## config.mk

```make
export PLATFORM = asap7
export DESIGN_NAME = irq_priority_ctrl_flat
export DESIGN_NICKNAME = d
export VERILOG_FILES = /design/src/rtl/irq_priority_ctrl_if.sv /design/src/rtl/irq_priority_ctrl.sv /design/src/flat_wrapper.sv
export SDC_FILE = /design/constraint.sdc
export NUM_CORES = 1
export LEC_CHECK = 0
export BUFFER_PORTS_ARGS = -buffer_cell BUFx2_ASAP7_75t_R
export CAP_MARGIN = 20
export CORE_MARGIN = 2
export CORE_UTILIZATION = 57
export CORNER = BC
export CTS_CLUSTER_DIAMETER = 25
export CTS_CLUSTER_SIZE = 30
export DETAILED_ROUTE_END_ITERATION = 12
export GPL_ROUTABILITY_DRIVEN = 0
export GPL_TIMING_DRIVEN = 0
export PLACE_DENSITY_LB_ADDON = 0.3
export SYNTH_ARGS = -nofsm -noshare
export SYNTH_HDL_FRONTEND = slang
export SYNTH_SLANG_ARGS = --single-unit
```

## constraint.sdc

```tcl
# times in ps, capacitances in fF
create_clock -name clk -period 270 [get_ports clk]
set_input_delay 40.5 -clock clk [delete_from_list [all_inputs] [get_ports clk]]
set_output_delay 40.5 -clock clk [all_outputs]
set_load 1 [all_outputs]
```

## src/rtl/irq_priority_ctrl_if.sv

```systemverilog
// Bus between the interrupt controller and its environment: request lines, mask port
// and the request/acknowledge/end-of-interrupt handshake with the consumer.
interface irq_priority_ctrl_if #(
  parameter int NUM_IRQ = 8
);
  localparam int VEC_W = $clog2(NUM_IRQ + 1);

  logic [NUM_IRQ-1:0] irq;
  logic               mask_wr;
  logic [NUM_IRQ-1:0] mask_wdata;
  logic [NUM_IRQ-1:0] mask_q;
  logic [NUM_IRQ-1:0] pending;
  logic [NUM_IRQ-1:0] in_service;
  logic               int_req;
  logic [VEC_W-1:0]   int_vec;
  logic               int_ack;
  logic               eoi;

  modport master (
    output irq, mask_wr, mask_wdata, int_ack, eoi,
    input  mask_q, pending, in_service, int_req, int_vec
  );

  modport slave (
    input  irq, mask_wr, mask_wdata, int_ack, eoi,
    output mask_q, pending, in_service, int_req, int_vec
  );
endinterface

```

## src/rtl/irq_priority_ctrl.sv

```systemverilog
// Edge-latching, maskable, fixed-priority interrupt controller with a single-consumer
// request/ack/eoi handshake. Bit NUM_IRQ-1 is the highest priority; vector = index+1.
module irq_priority_ctrl #(
  parameter int NUM_IRQ = 8
) (
  input  logic             clk,
  input  logic             rst,
  irq_priority_ctrl_if.slave bus
);
  localparam int VEC_W = $clog2(NUM_IRQ + 1);

  typedef enum logic [1:0] {IDLE, REQ, SERV} state_t;

  state_t             state, state_n;
  logic [NUM_IRQ-1:0] irq_d, pending_r, mask_r, in_service_r, in_service_n;
  logic [NUM_IRQ-1:0] rise, eligible, ack_clr, vec_onehot;
  logic [VEC_W-1:0]   vec_r, vec_n, enc_vec;

  assign rise     = bus.irq & ~irq_d;
  assign eligible = pending_r & ~mask_r;

  // Ascending scan so the highest eligible index is the one left standing.
  always_comb begin
    enc_vec = '0;
    for (int i = 0; i < NUM_IRQ; i++) begin
      if (eligible[i]) enc_vec = VEC_W'(i + 1);
    end
  end

  always_comb begin
    vec_onehot = '0;
    for (int i = 0; i < NUM_IRQ; i++) begin
      vec_onehot[i] = (vec_r == VEC_W'(i + 1));
    end
  end

  always_comb begin
    state_n      = state;
    vec_n        = vec_r;
    in_service_n = in_service_r;
    ack_clr      = '0;
    case (state)
      IDLE: begin
        if (eligible != '0) begin
          state_n = REQ;
          vec_n   = enc_vec;
        end
      end
      REQ: begin
        // The vector already presented to the consumer is what gets serviced.
        if (bus.int_ack) begin
          state_n      = SERV;
          in_service_n = vec_onehot;
          ack_clr      = vec_onehot;
        end else if (eligible == '0) begin
          state_n = IDLE;
          vec_n   = '0;
        end else begin
          vec_n = enc_vec;
        end
      end
      SERV: begin
        if (bus.eoi) begin
          state_n      = IDLE;
          in_service_n = '0;
          vec_n        = '0;
        end
      end
      default: begin
        state_n      = IDLE;
        in_service_n = '0;
        vec_n        = '0;
      end
    endcase
  end

  // A fresh edge on the source being acknowledged re-arms it: set beats clear.
  always_ff @(posedge clk or posedge rst) begin
    if (rst) begin
      state        <= IDLE;
      vec_r        <= '0;
      in_service_r <= '0;
      irq_d        <= '0;
      pending_r    <= '0;
      mask_r       <= '1;
    end else begin
      state        <= state_n;
      vec_r        <= vec_n;
      in_service_r <= in_service_n;
      irq_d        <= bus.irq;
      pending_r    <= (pending_r & ~ack_clr) | rise;
      if (bus.mask_wr) mask_r <= bus.mask_wdata;
    end
  end

  assign bus.mask_q     = mask_r;
  assign bus.pending    = pending_r;
  assign bus.in_service = in_service_r;
  assign bus.int_req    = (state == REQ);
  assign bus.int_vec    = vec_r;
endmodule

```

## src/flat_wrapper.sv

```systemverilog
// flat-port wrapper written by rule: the top's interface ports become plain ports
module irq_priority_ctrl_flat 
#(
  parameter int NUM_IRQ = 8
)
  (clk, rst, bus_irq, bus_mask_wr, bus_mask_wdata, bus_int_ack, bus_eoi, bus_mask_q, bus_pending, bus_in_service, bus_int_req, bus_int_vec);
  irq_priority_ctrl_if #(.NUM_IRQ(NUM_IRQ)) bus_i ();
  input  logic clk;
  input  logic rst;
  input wire logic [$bits(bus_i.irq)-1:0] bus_irq;
  input wire logic [$bits(bus_i.mask_wr)-1:0] bus_mask_wr;
  input wire logic [$bits(bus_i.mask_wdata)-1:0] bus_mask_wdata;
  input wire logic [$bits(bus_i.int_ack)-1:0] bus_int_ack;
  input wire logic [$bits(bus_i.eoi)-1:0] bus_eoi;
  output wire logic [$bits(bus_i.mask_q)-1:0] bus_mask_q;
  output wire logic [$bits(bus_i.pending)-1:0] bus_pending;
  output wire logic [$bits(bus_i.in_service)-1:0] bus_in_service;
  output wire logic [$bits(bus_i.int_req)-1:0] bus_int_req;
  output wire logic [$bits(bus_i.int_vec)-1:0] bus_int_vec;
  assign bus_i.irq = bus_irq;
  assign bus_i.mask_wr = bus_mask_wr;
  assign bus_i.mask_wdata = bus_mask_wdata;
  assign bus_i.int_ack = bus_int_ack;
  assign bus_i.eoi = bus_eoi;
  assign bus_mask_q = bus_i.mask_q;
  assign bus_pending = bus_i.pending;
  assign bus_in_service = bus_i.in_service;
  assign bus_int_req = bus_i.int_req;
  assign bus_int_vec = bus_i.int_vec;
  irq_priority_ctrl #(.NUM_IRQ(NUM_IRQ)) u_core (.clk(clk), .rst(rst), .bus(bus_i));
endmodule
```

==> results of run 1 <==
==> routing by layer <==
metal / vias to the layer above / share of wire / wire length [um] / global-route usage
M2: 954 / 0.33 / 174 / 0.111
M7: - / 0 / 0 / 0
M6: 0 / 0 / 0 / 0
M5: 0 / 0.050 / 26 / 0.0203
M4: 26 / 0.12 / 64 / 0.0347
M1: 686 / - / - / -
M3: 128 / 0.49 / 259 / 0.119
==> power by group through the flow <==
stage	logic (uW)	clock network, uW	registers (uW)
after floorplan	193	0	278
after global placement	259	0	282
after detailed placement	265	0	282
after CTS	268	148	277
after global routing	280	154	279
final	265	148	277
==> synth_stat cells <==
master	n	area, um2
DFFASRHQNx1	38	14.4
INVx1	35	1.53
NAND2x1	18	1.57
OA21x2	10	1.02
AO22x1	7	0.919
OAI21x1	7	0.816
AND3x1	6	0.525
INVx2	6	0.350
AO21x1	5	0.437
AND2x2	4	0.350
AOI21x1	4	0.467
AO22x2	3	0.437
AO21x2	2	0.204
BUFx2	2	0.146
NOR2x1	2	0.175
OA211x2	2	0.233
AND3x2	1	0.102
AND4x1	1	0.102
AO31x2	1	0.233
AO32x1	1	0.117
AOI211x1	1	0.175
AOI221x1	1	0.204
INVx3	1	0.0729
INVx4	1	0.0875
INVx8	1	0.146
OR2x2	1	0.0875
OR4x1	1	0.102
OR5x1	1	0.117
TIEHIx1	1	0.0437
==> kinds of logic after synthesis <==
| family | Yosys count |
|---|---|
| buffers and inverters | 46 |
| other | 1 |
| DFF | 38 |
| and+or+nand+nor | 35 |
| AOI/OAI and AO/OA | 44 |
==> through the flow <==
| stage | utilization | hold slack, ps |
|---|---|---|
| 2_1_floorplan | - | 30.5 |
| 3_3_place_gp | 0.742 | 38.1 |
| 3_5_place_dp | 0.751 | 38.3 |
| 4_1_cts | 0.786 | 9.54 |
| 5_1_grt | 0.786 | 7.80 |
| 6_report | 0.786 | 10.1 |
==> sequential cells by signal, summed over array words and instances (netlist names) <==
name,cells
u_core.irq_d,8
u_core.state,2
u_core.bus.int_vec,4
u_core.bus.in_service,8
u_core.bus.mask_q,8
u_core.bus.pending,8
==> final timing paths <==
path	from	end	slack, ps	depth (start not counted)
worst max-delay path	u_core.state[1]	u_core.bus.int_vec[0]	91	6
max in group asynchronous	rst	u_core.bus.mask_q[7]	172	4
min in group asynchronous	rst	u_core.bus.in_service[5]	13	2
worst max register to register	u_core.state[1]	u_core.bus.int_vec[0]	91	6
worst min register to register	u_core.bus.in_service[1]	u_core.bus.in_service[1]	38	1
worst min-delay path	bus_irq[2]	u_core.irq_d[2]	10	2
==> cell usage in the layout (no fill, tap or decap), types with 3 or more instances in the layout <==
master / netlist / routed
AND2x2: 4 / 4
AND3x1: 6 / 6
AO21x1: 5 / 5
AO22x1: 7 / 7
AO22x2: 3 / 3
AOI21x1: 4 / 4
BUFx12: 0 / 3
BUFx2: 2 / 63
DFFASRHQNx1: 38 / 38
INVx1: 35 / 35
INVx2: 6 / 6
NAND2x1: 18 / 18
OA21x2: 10 / 10
OAI21x1: 7 / 7
TIEHIx1: 1 / 38
==> worst max-delay path, stage by stage, from the launching register on <==
cell and delay [ps]:
DFFASRHQNx1 55, INVx1 20, AOI21x1 17, AO21x2 24, AO31x2 23, NAND2x1 10
OA21x2 17
==> cell type report <==
type | count | area (um2)
flip-flops and latches | 38 | 14.4
inverters | 44 | 2.19
plain buffers | 2 | 0.146
fillers | 220 | 9.13
multi-input cells | 79 | 8.40
well taps | 48 | 1.40
repair buffers | 58 | 4.46
clock inverters | 1 | 0.0729
clock buffers | 7 | 0.831
tie cells | 38 | 1.66
==> flow_summary_export.csv, run 1 <==
group,metric,value,unit
status,status,"complete, no violations",
pwr,power_leakage,0.0156,uW
critical_path,cp_max_fo,6,
yosys,synth_cells,164,
clock_network,cts_buffers,5,
clock_network,ctsResizeCount,0,
critical_path,cp-start-kind,"flip-flop",
timing,timing.final.ws_setup,91.2,ps
clock_network,hold_buffers,8,
pwr,switching_share,0.370,
route,ant_nets,0,
pwr,total_power,689,uW
pwr,clkPwrFrac,0.214,
pwr,p_seq_frac,0.401,
critical_path,required,297,ps
clock_network,root_buffer,"BUFx2",
timing,setup_tns,0,ps
pwr,p_sw,255,uW
timing,max_slew_margin,0.763,
clock_network,cts.sinks,38,
route,drt-wirelength-per-cell,1.67,um
die,coreArea,42.7,um2
timing,fin_worst_skew,3.63,ps
route,drt_pass1_iterations,2,
critical_path,crit_arrival,206,ps
worst_hold_path,holdCritPathClass,"primary input to flip-flop",
clock_network,clkTransAtPathRegs,27,ps
yosys,synth-compound-area-share,0.209,
critical_path,critPathCaptureType,"flip-flop",
route,drt_iter0_drc,49,
placement,io_buffer_count,48,
yosys,yosys_warnings,1,
yosys,synth_comb_area_leader,"compound AO/OA/AOI/OAI gates",
yosys,synth_seq_area_share,0.572,
die,die_area,113,um2
die,die_w,10.6,um
route,routed_wl,525,um
timing,slew_violations,0,
yosys,synth_seq_cells,38,
die,ios,50,
timing,fmax,5590,MHz
timing,hold_viol,0,
critical_path,critical_path_class,"flip-flop to flip-flop",
final_layout,design_area,33.6,um2
pwr,power_frac_comb,0.385,
clock_network,clk_latency,39,ps
grt,grt_max_degree,18,
grt,grt_pass1_vias,1679,
grt,grt_first_pass_wirelength,825,um
yosys,synthSimpleGateAreaFrac,0.124,
yosys,syn_area,25.2,um2
pwr,p_per_area,20500,nW/um2
job,drv_cap,0,
placement,dpl_worst_slack,95.8,ps
timing,rsz0062_at_grt,"false",
grt,track_usage,0.0582,
die,start_util,0.590,
clock_network,clockBufferDepth,2,
pwr,intPower,434,uW
timing,setup_viol_count_final,0,
final_layout,layout.nets,287,
placement,dp.cells,299,
clock_network,cts_max_level,2,
die,die_h,10.6,um
grt,grt-ovfl-total,0,
timing,min_period_over_period,0.662,
final_layout,area_growth,33.3,%
clock_network,cts_setup_buffers,0,
timing,finalCriticalPeriod,179,ps
yosys,syn-mean-instance-area,0.154,um2
final_layout,drive_gt1_frac,0.378,
yosys,synth_fa_ha_area_frac,0,
final_layout,fin_cells,315,
placement,placed_area,32.1,um2
route,vias,1794,
pwr,ir_drop,4.28,mV
clock_network,cts_tree,"done",
yosys,synth_xor_area_frac,0,
route,drc,0,
yosys,synth_cell_types,29,
die,num_rows,24,
placement,place.detailed.hpwl,438,um
final_layout,antenna_cells,0,
route,vias_per_cell,5.70,
timing,worstMarginPinSlew,75.8,ps
Note: power is estimated with default switching activity, not from simulation.
==> run 2, diff against run 1 <==
- ABC_AREA: unset -> 1
- CORE_UTILIZATION: 57 -> 54
- clock period: 270 -> 190 ps (I/O delays scaled with it)
==> flow_summary_export.csv, run 2 <==
group,metric,value,unit
status,status,"complete, no violations",
yosys,synthTopCellsByCount,"DFFASRHQNx1 (38), INVx1 (28), NAND2x1 (25)",
critical_path,endpoint,"u_core.bus.int_vec[3]",
critical_path,crit_arrival,210,ps
critical_path,rrSetupSlack,9,ps
timing,max_slew_margin,0.600,
critical_path,critical_path_class,"flip-flop to flip-flop",
route,routed_wl,550,um
pwr,p_per_area,28500,nW/um2
final_layout,drive_gt1_frac,0.370,
yosys,syn-mean-instance-area,0.145,um2
timing,setup_tns,0,ps
clock_network,cts_buffers,5,
die,start_util,0.572,
yosys,synth_seq_cells,38,
clock_network,root_buffer,"BUFx2",
timing,hold_slack,9.08,ps
critical_path,timing.rr.start,"u_core.state[0]",
timing,hold_viol,0,
final_layout,final_common_cell,"BUFx2",
final_layout,final.fill_count,248,
clock_network,clockBufferDepth,2,
worst_hold_path,holdCritPathClass,"primary input to flip-flop",
yosys,async_flop_share,1.00,
yosys,synth-main-ff-cell,"DFFASRHQNx1",
timing,worstMarginPinSlew,128,ps
clock_network,cts_tree,"done",
yosys,syn_area,26.9,um2
pwr,power_frac_comb,0.452,
grt,grt_first_pass_wirelength,937,um
pwr,power_leakage,0.0179,uW
timing,fin_worst_skew,3.91,ps
pwr,clkPwrFrac,0.193,
yosys,synth_cells,185,
timing,fmax,5530,MHz
timing,rsz0062_at_grt,"false",
final_layout,antenna_cells,0,
timing,min_period_over_period,0.953,
yosys,synth.area.top_cells,"DFFASRHQNx1 (54%), NAND2x1 (8.1%), AO21x1 (6.2%), NOR2x1 (5.2%), INVx1 (4.6%)",
clock_network,cts_max_level,2,
grt,grt_pass1_vias,1948,
final_layout,final_cell_mix,"BUFx2 (80), DFFASRHQNx1 (38), TIEHIx1 (38)",
critical_path,critPathCaptureType,"flip-flop",
placement,dpl_worst_slack,11.7,ps
pwr,total_power,1040,uW
die,coreArea,47.0,um2
final_layout,final_core_util,0.774,
route,drc,0,
yosys,yosys_warnings,1,
yosys,synth_top_area_frac,0.536,
timing,finalCriticalPeriod,181,ps
pwr,p_sw,431,uW
final_layout,layout.nets,323,
pwr,ir_drop,5.95,mV
route,ant_nets,0,
route,vias,2014,
grt,grt-ovfl-total,0,
critical_path,worstSetupStartpoint,"u_core.state[0]",
pwr,intPower,608,uW
job,drv_cap,0,
clock_network,clk_latency,40,ps
die,num_rows,25,
final_layout,area_growth,35.3,%
placement,place.detailed.hpwl,441,um
placement,io_buffer_count,48,
critical_path,reg2reg_depth,6,
route,drt_iter0_drc,45,
yosys,synth_seq_area_share,0.536,
yosys,yosysMostFrequentCell,"DFFASRHQNx1",
critical_path,r2r-end,"u_core.bus.int_vec[3]",
die,ios,50,
route,drt_pass1_iterations,4,
die,die_h,11.1,um
clock_network,clkTransAtPathRegs,27,ps
pwr,switching_share,0.415,
timing,timing.final.ws_setup,9.02,ps
critical_path,required,219,ps
die,die_w,11.1,um
timing,slew_violations,0,
grt,track_usage,0.0592,
timing,setup_viol_count_final,0,
grt,grt_max_degree,21,
route,drt-wirelength-per-cell,1.56,um
route,vias_per_cell,5.71,
clock_network,cts.sinks,38,
yosys,yosys.area.top_type,"DFFASRHQNx1",
critical_path,cp_max_fo,7,
yosys,synth_cell_types,22,
pwr,p_seq_frac,0.355,
die,die_area,122,um2
critical_path,cp-start-kind,"flip-flop",
## run 2: power by group through the flow
stage	registers [uW]	clock network [uW]	logic [uW]
2_1_floorplan	373	0	355
3_3_place_gp	376	0	454
6_report	369	201	470
4_1_cts	369	202	472
5_1_grt	372	212	496
3_5_place_dp	377	0	461
## run 2: critical path, cell delays in order (launching register included)
cell	delay (ps)
DFFASRHQNx1	57
INVx2	17
AND3x1	30
INVx1	25
OAI21x1	20
NAND2x1	10
NAND2x1	10
## run 2: final cells by class
class	instances	area, um2	area share
tap	50	1.46	0.0400
clock buffer	7	0.773	0.0212
multi-input combinational	103	10.1	0.277
sequential	38	14.4	0.396
clock inverter	1	0.0875	0.00240
tie	38	1.66	0.0457
inverter	39	2.01	0.0553
buffer	4	0.365	0.0100
timing repair buffer	73	5.57	0.153
## run 2: timing repair
item,4_1_cts,5_1_grt
hold buffers,24,0
resized for setup,0,0
setup buffers,0,0
setup endpoints to repair,0,0
endpoints found under the hold margin,23,0
## run 2: layer usage
metal  wire, um  up-vias  track usage  part of all wire
M6            0        0            0                 0
M7            0        -            0                 0
M4           63       34       0.0303              0.11
M5           26        0       0.0215             0.047
M3          267      132        0.118              0.49
M1            -      775            -                 -
M2          193     1073        0.119              0.35
## run 2: cells by family (layout without fill, tap and decap cells)
family	after synthesis	after routing	share of synthesized area
other	1	38	0.00163
AOI/OAI and AO/OA	51	51	0.197
and+or+nand+nor	52	52	0.178
buffers and inverters	43	124	0.0883
DFF	38	38	0.536
## run 2: worst min-delay path by stage
stage | start | endpoint | depth (start not counted)
global route | bus_eoi | u_core.state[1] | 3
detailed placement | bus_irq[1] | u_core.irq_d[1] | 1
finish | bus_mask_wdata[2] | u_core.bus.mask_q[2] | 3
CTS | bus_eoi | u_core.state[1] | 3
global placement | bus_irq[2] | u_core.irq_d[2] | 1
floorplan | bus_irq[0] | u_core.irq_d[0] | 0
## run 2: stage by stage
step	area, um2	instances
finish	36.4	353
global route	36.4	353
CTS	36.4	353
detailed placement	33.8	321
global placement	33.5	320
floorplan	28.5	222
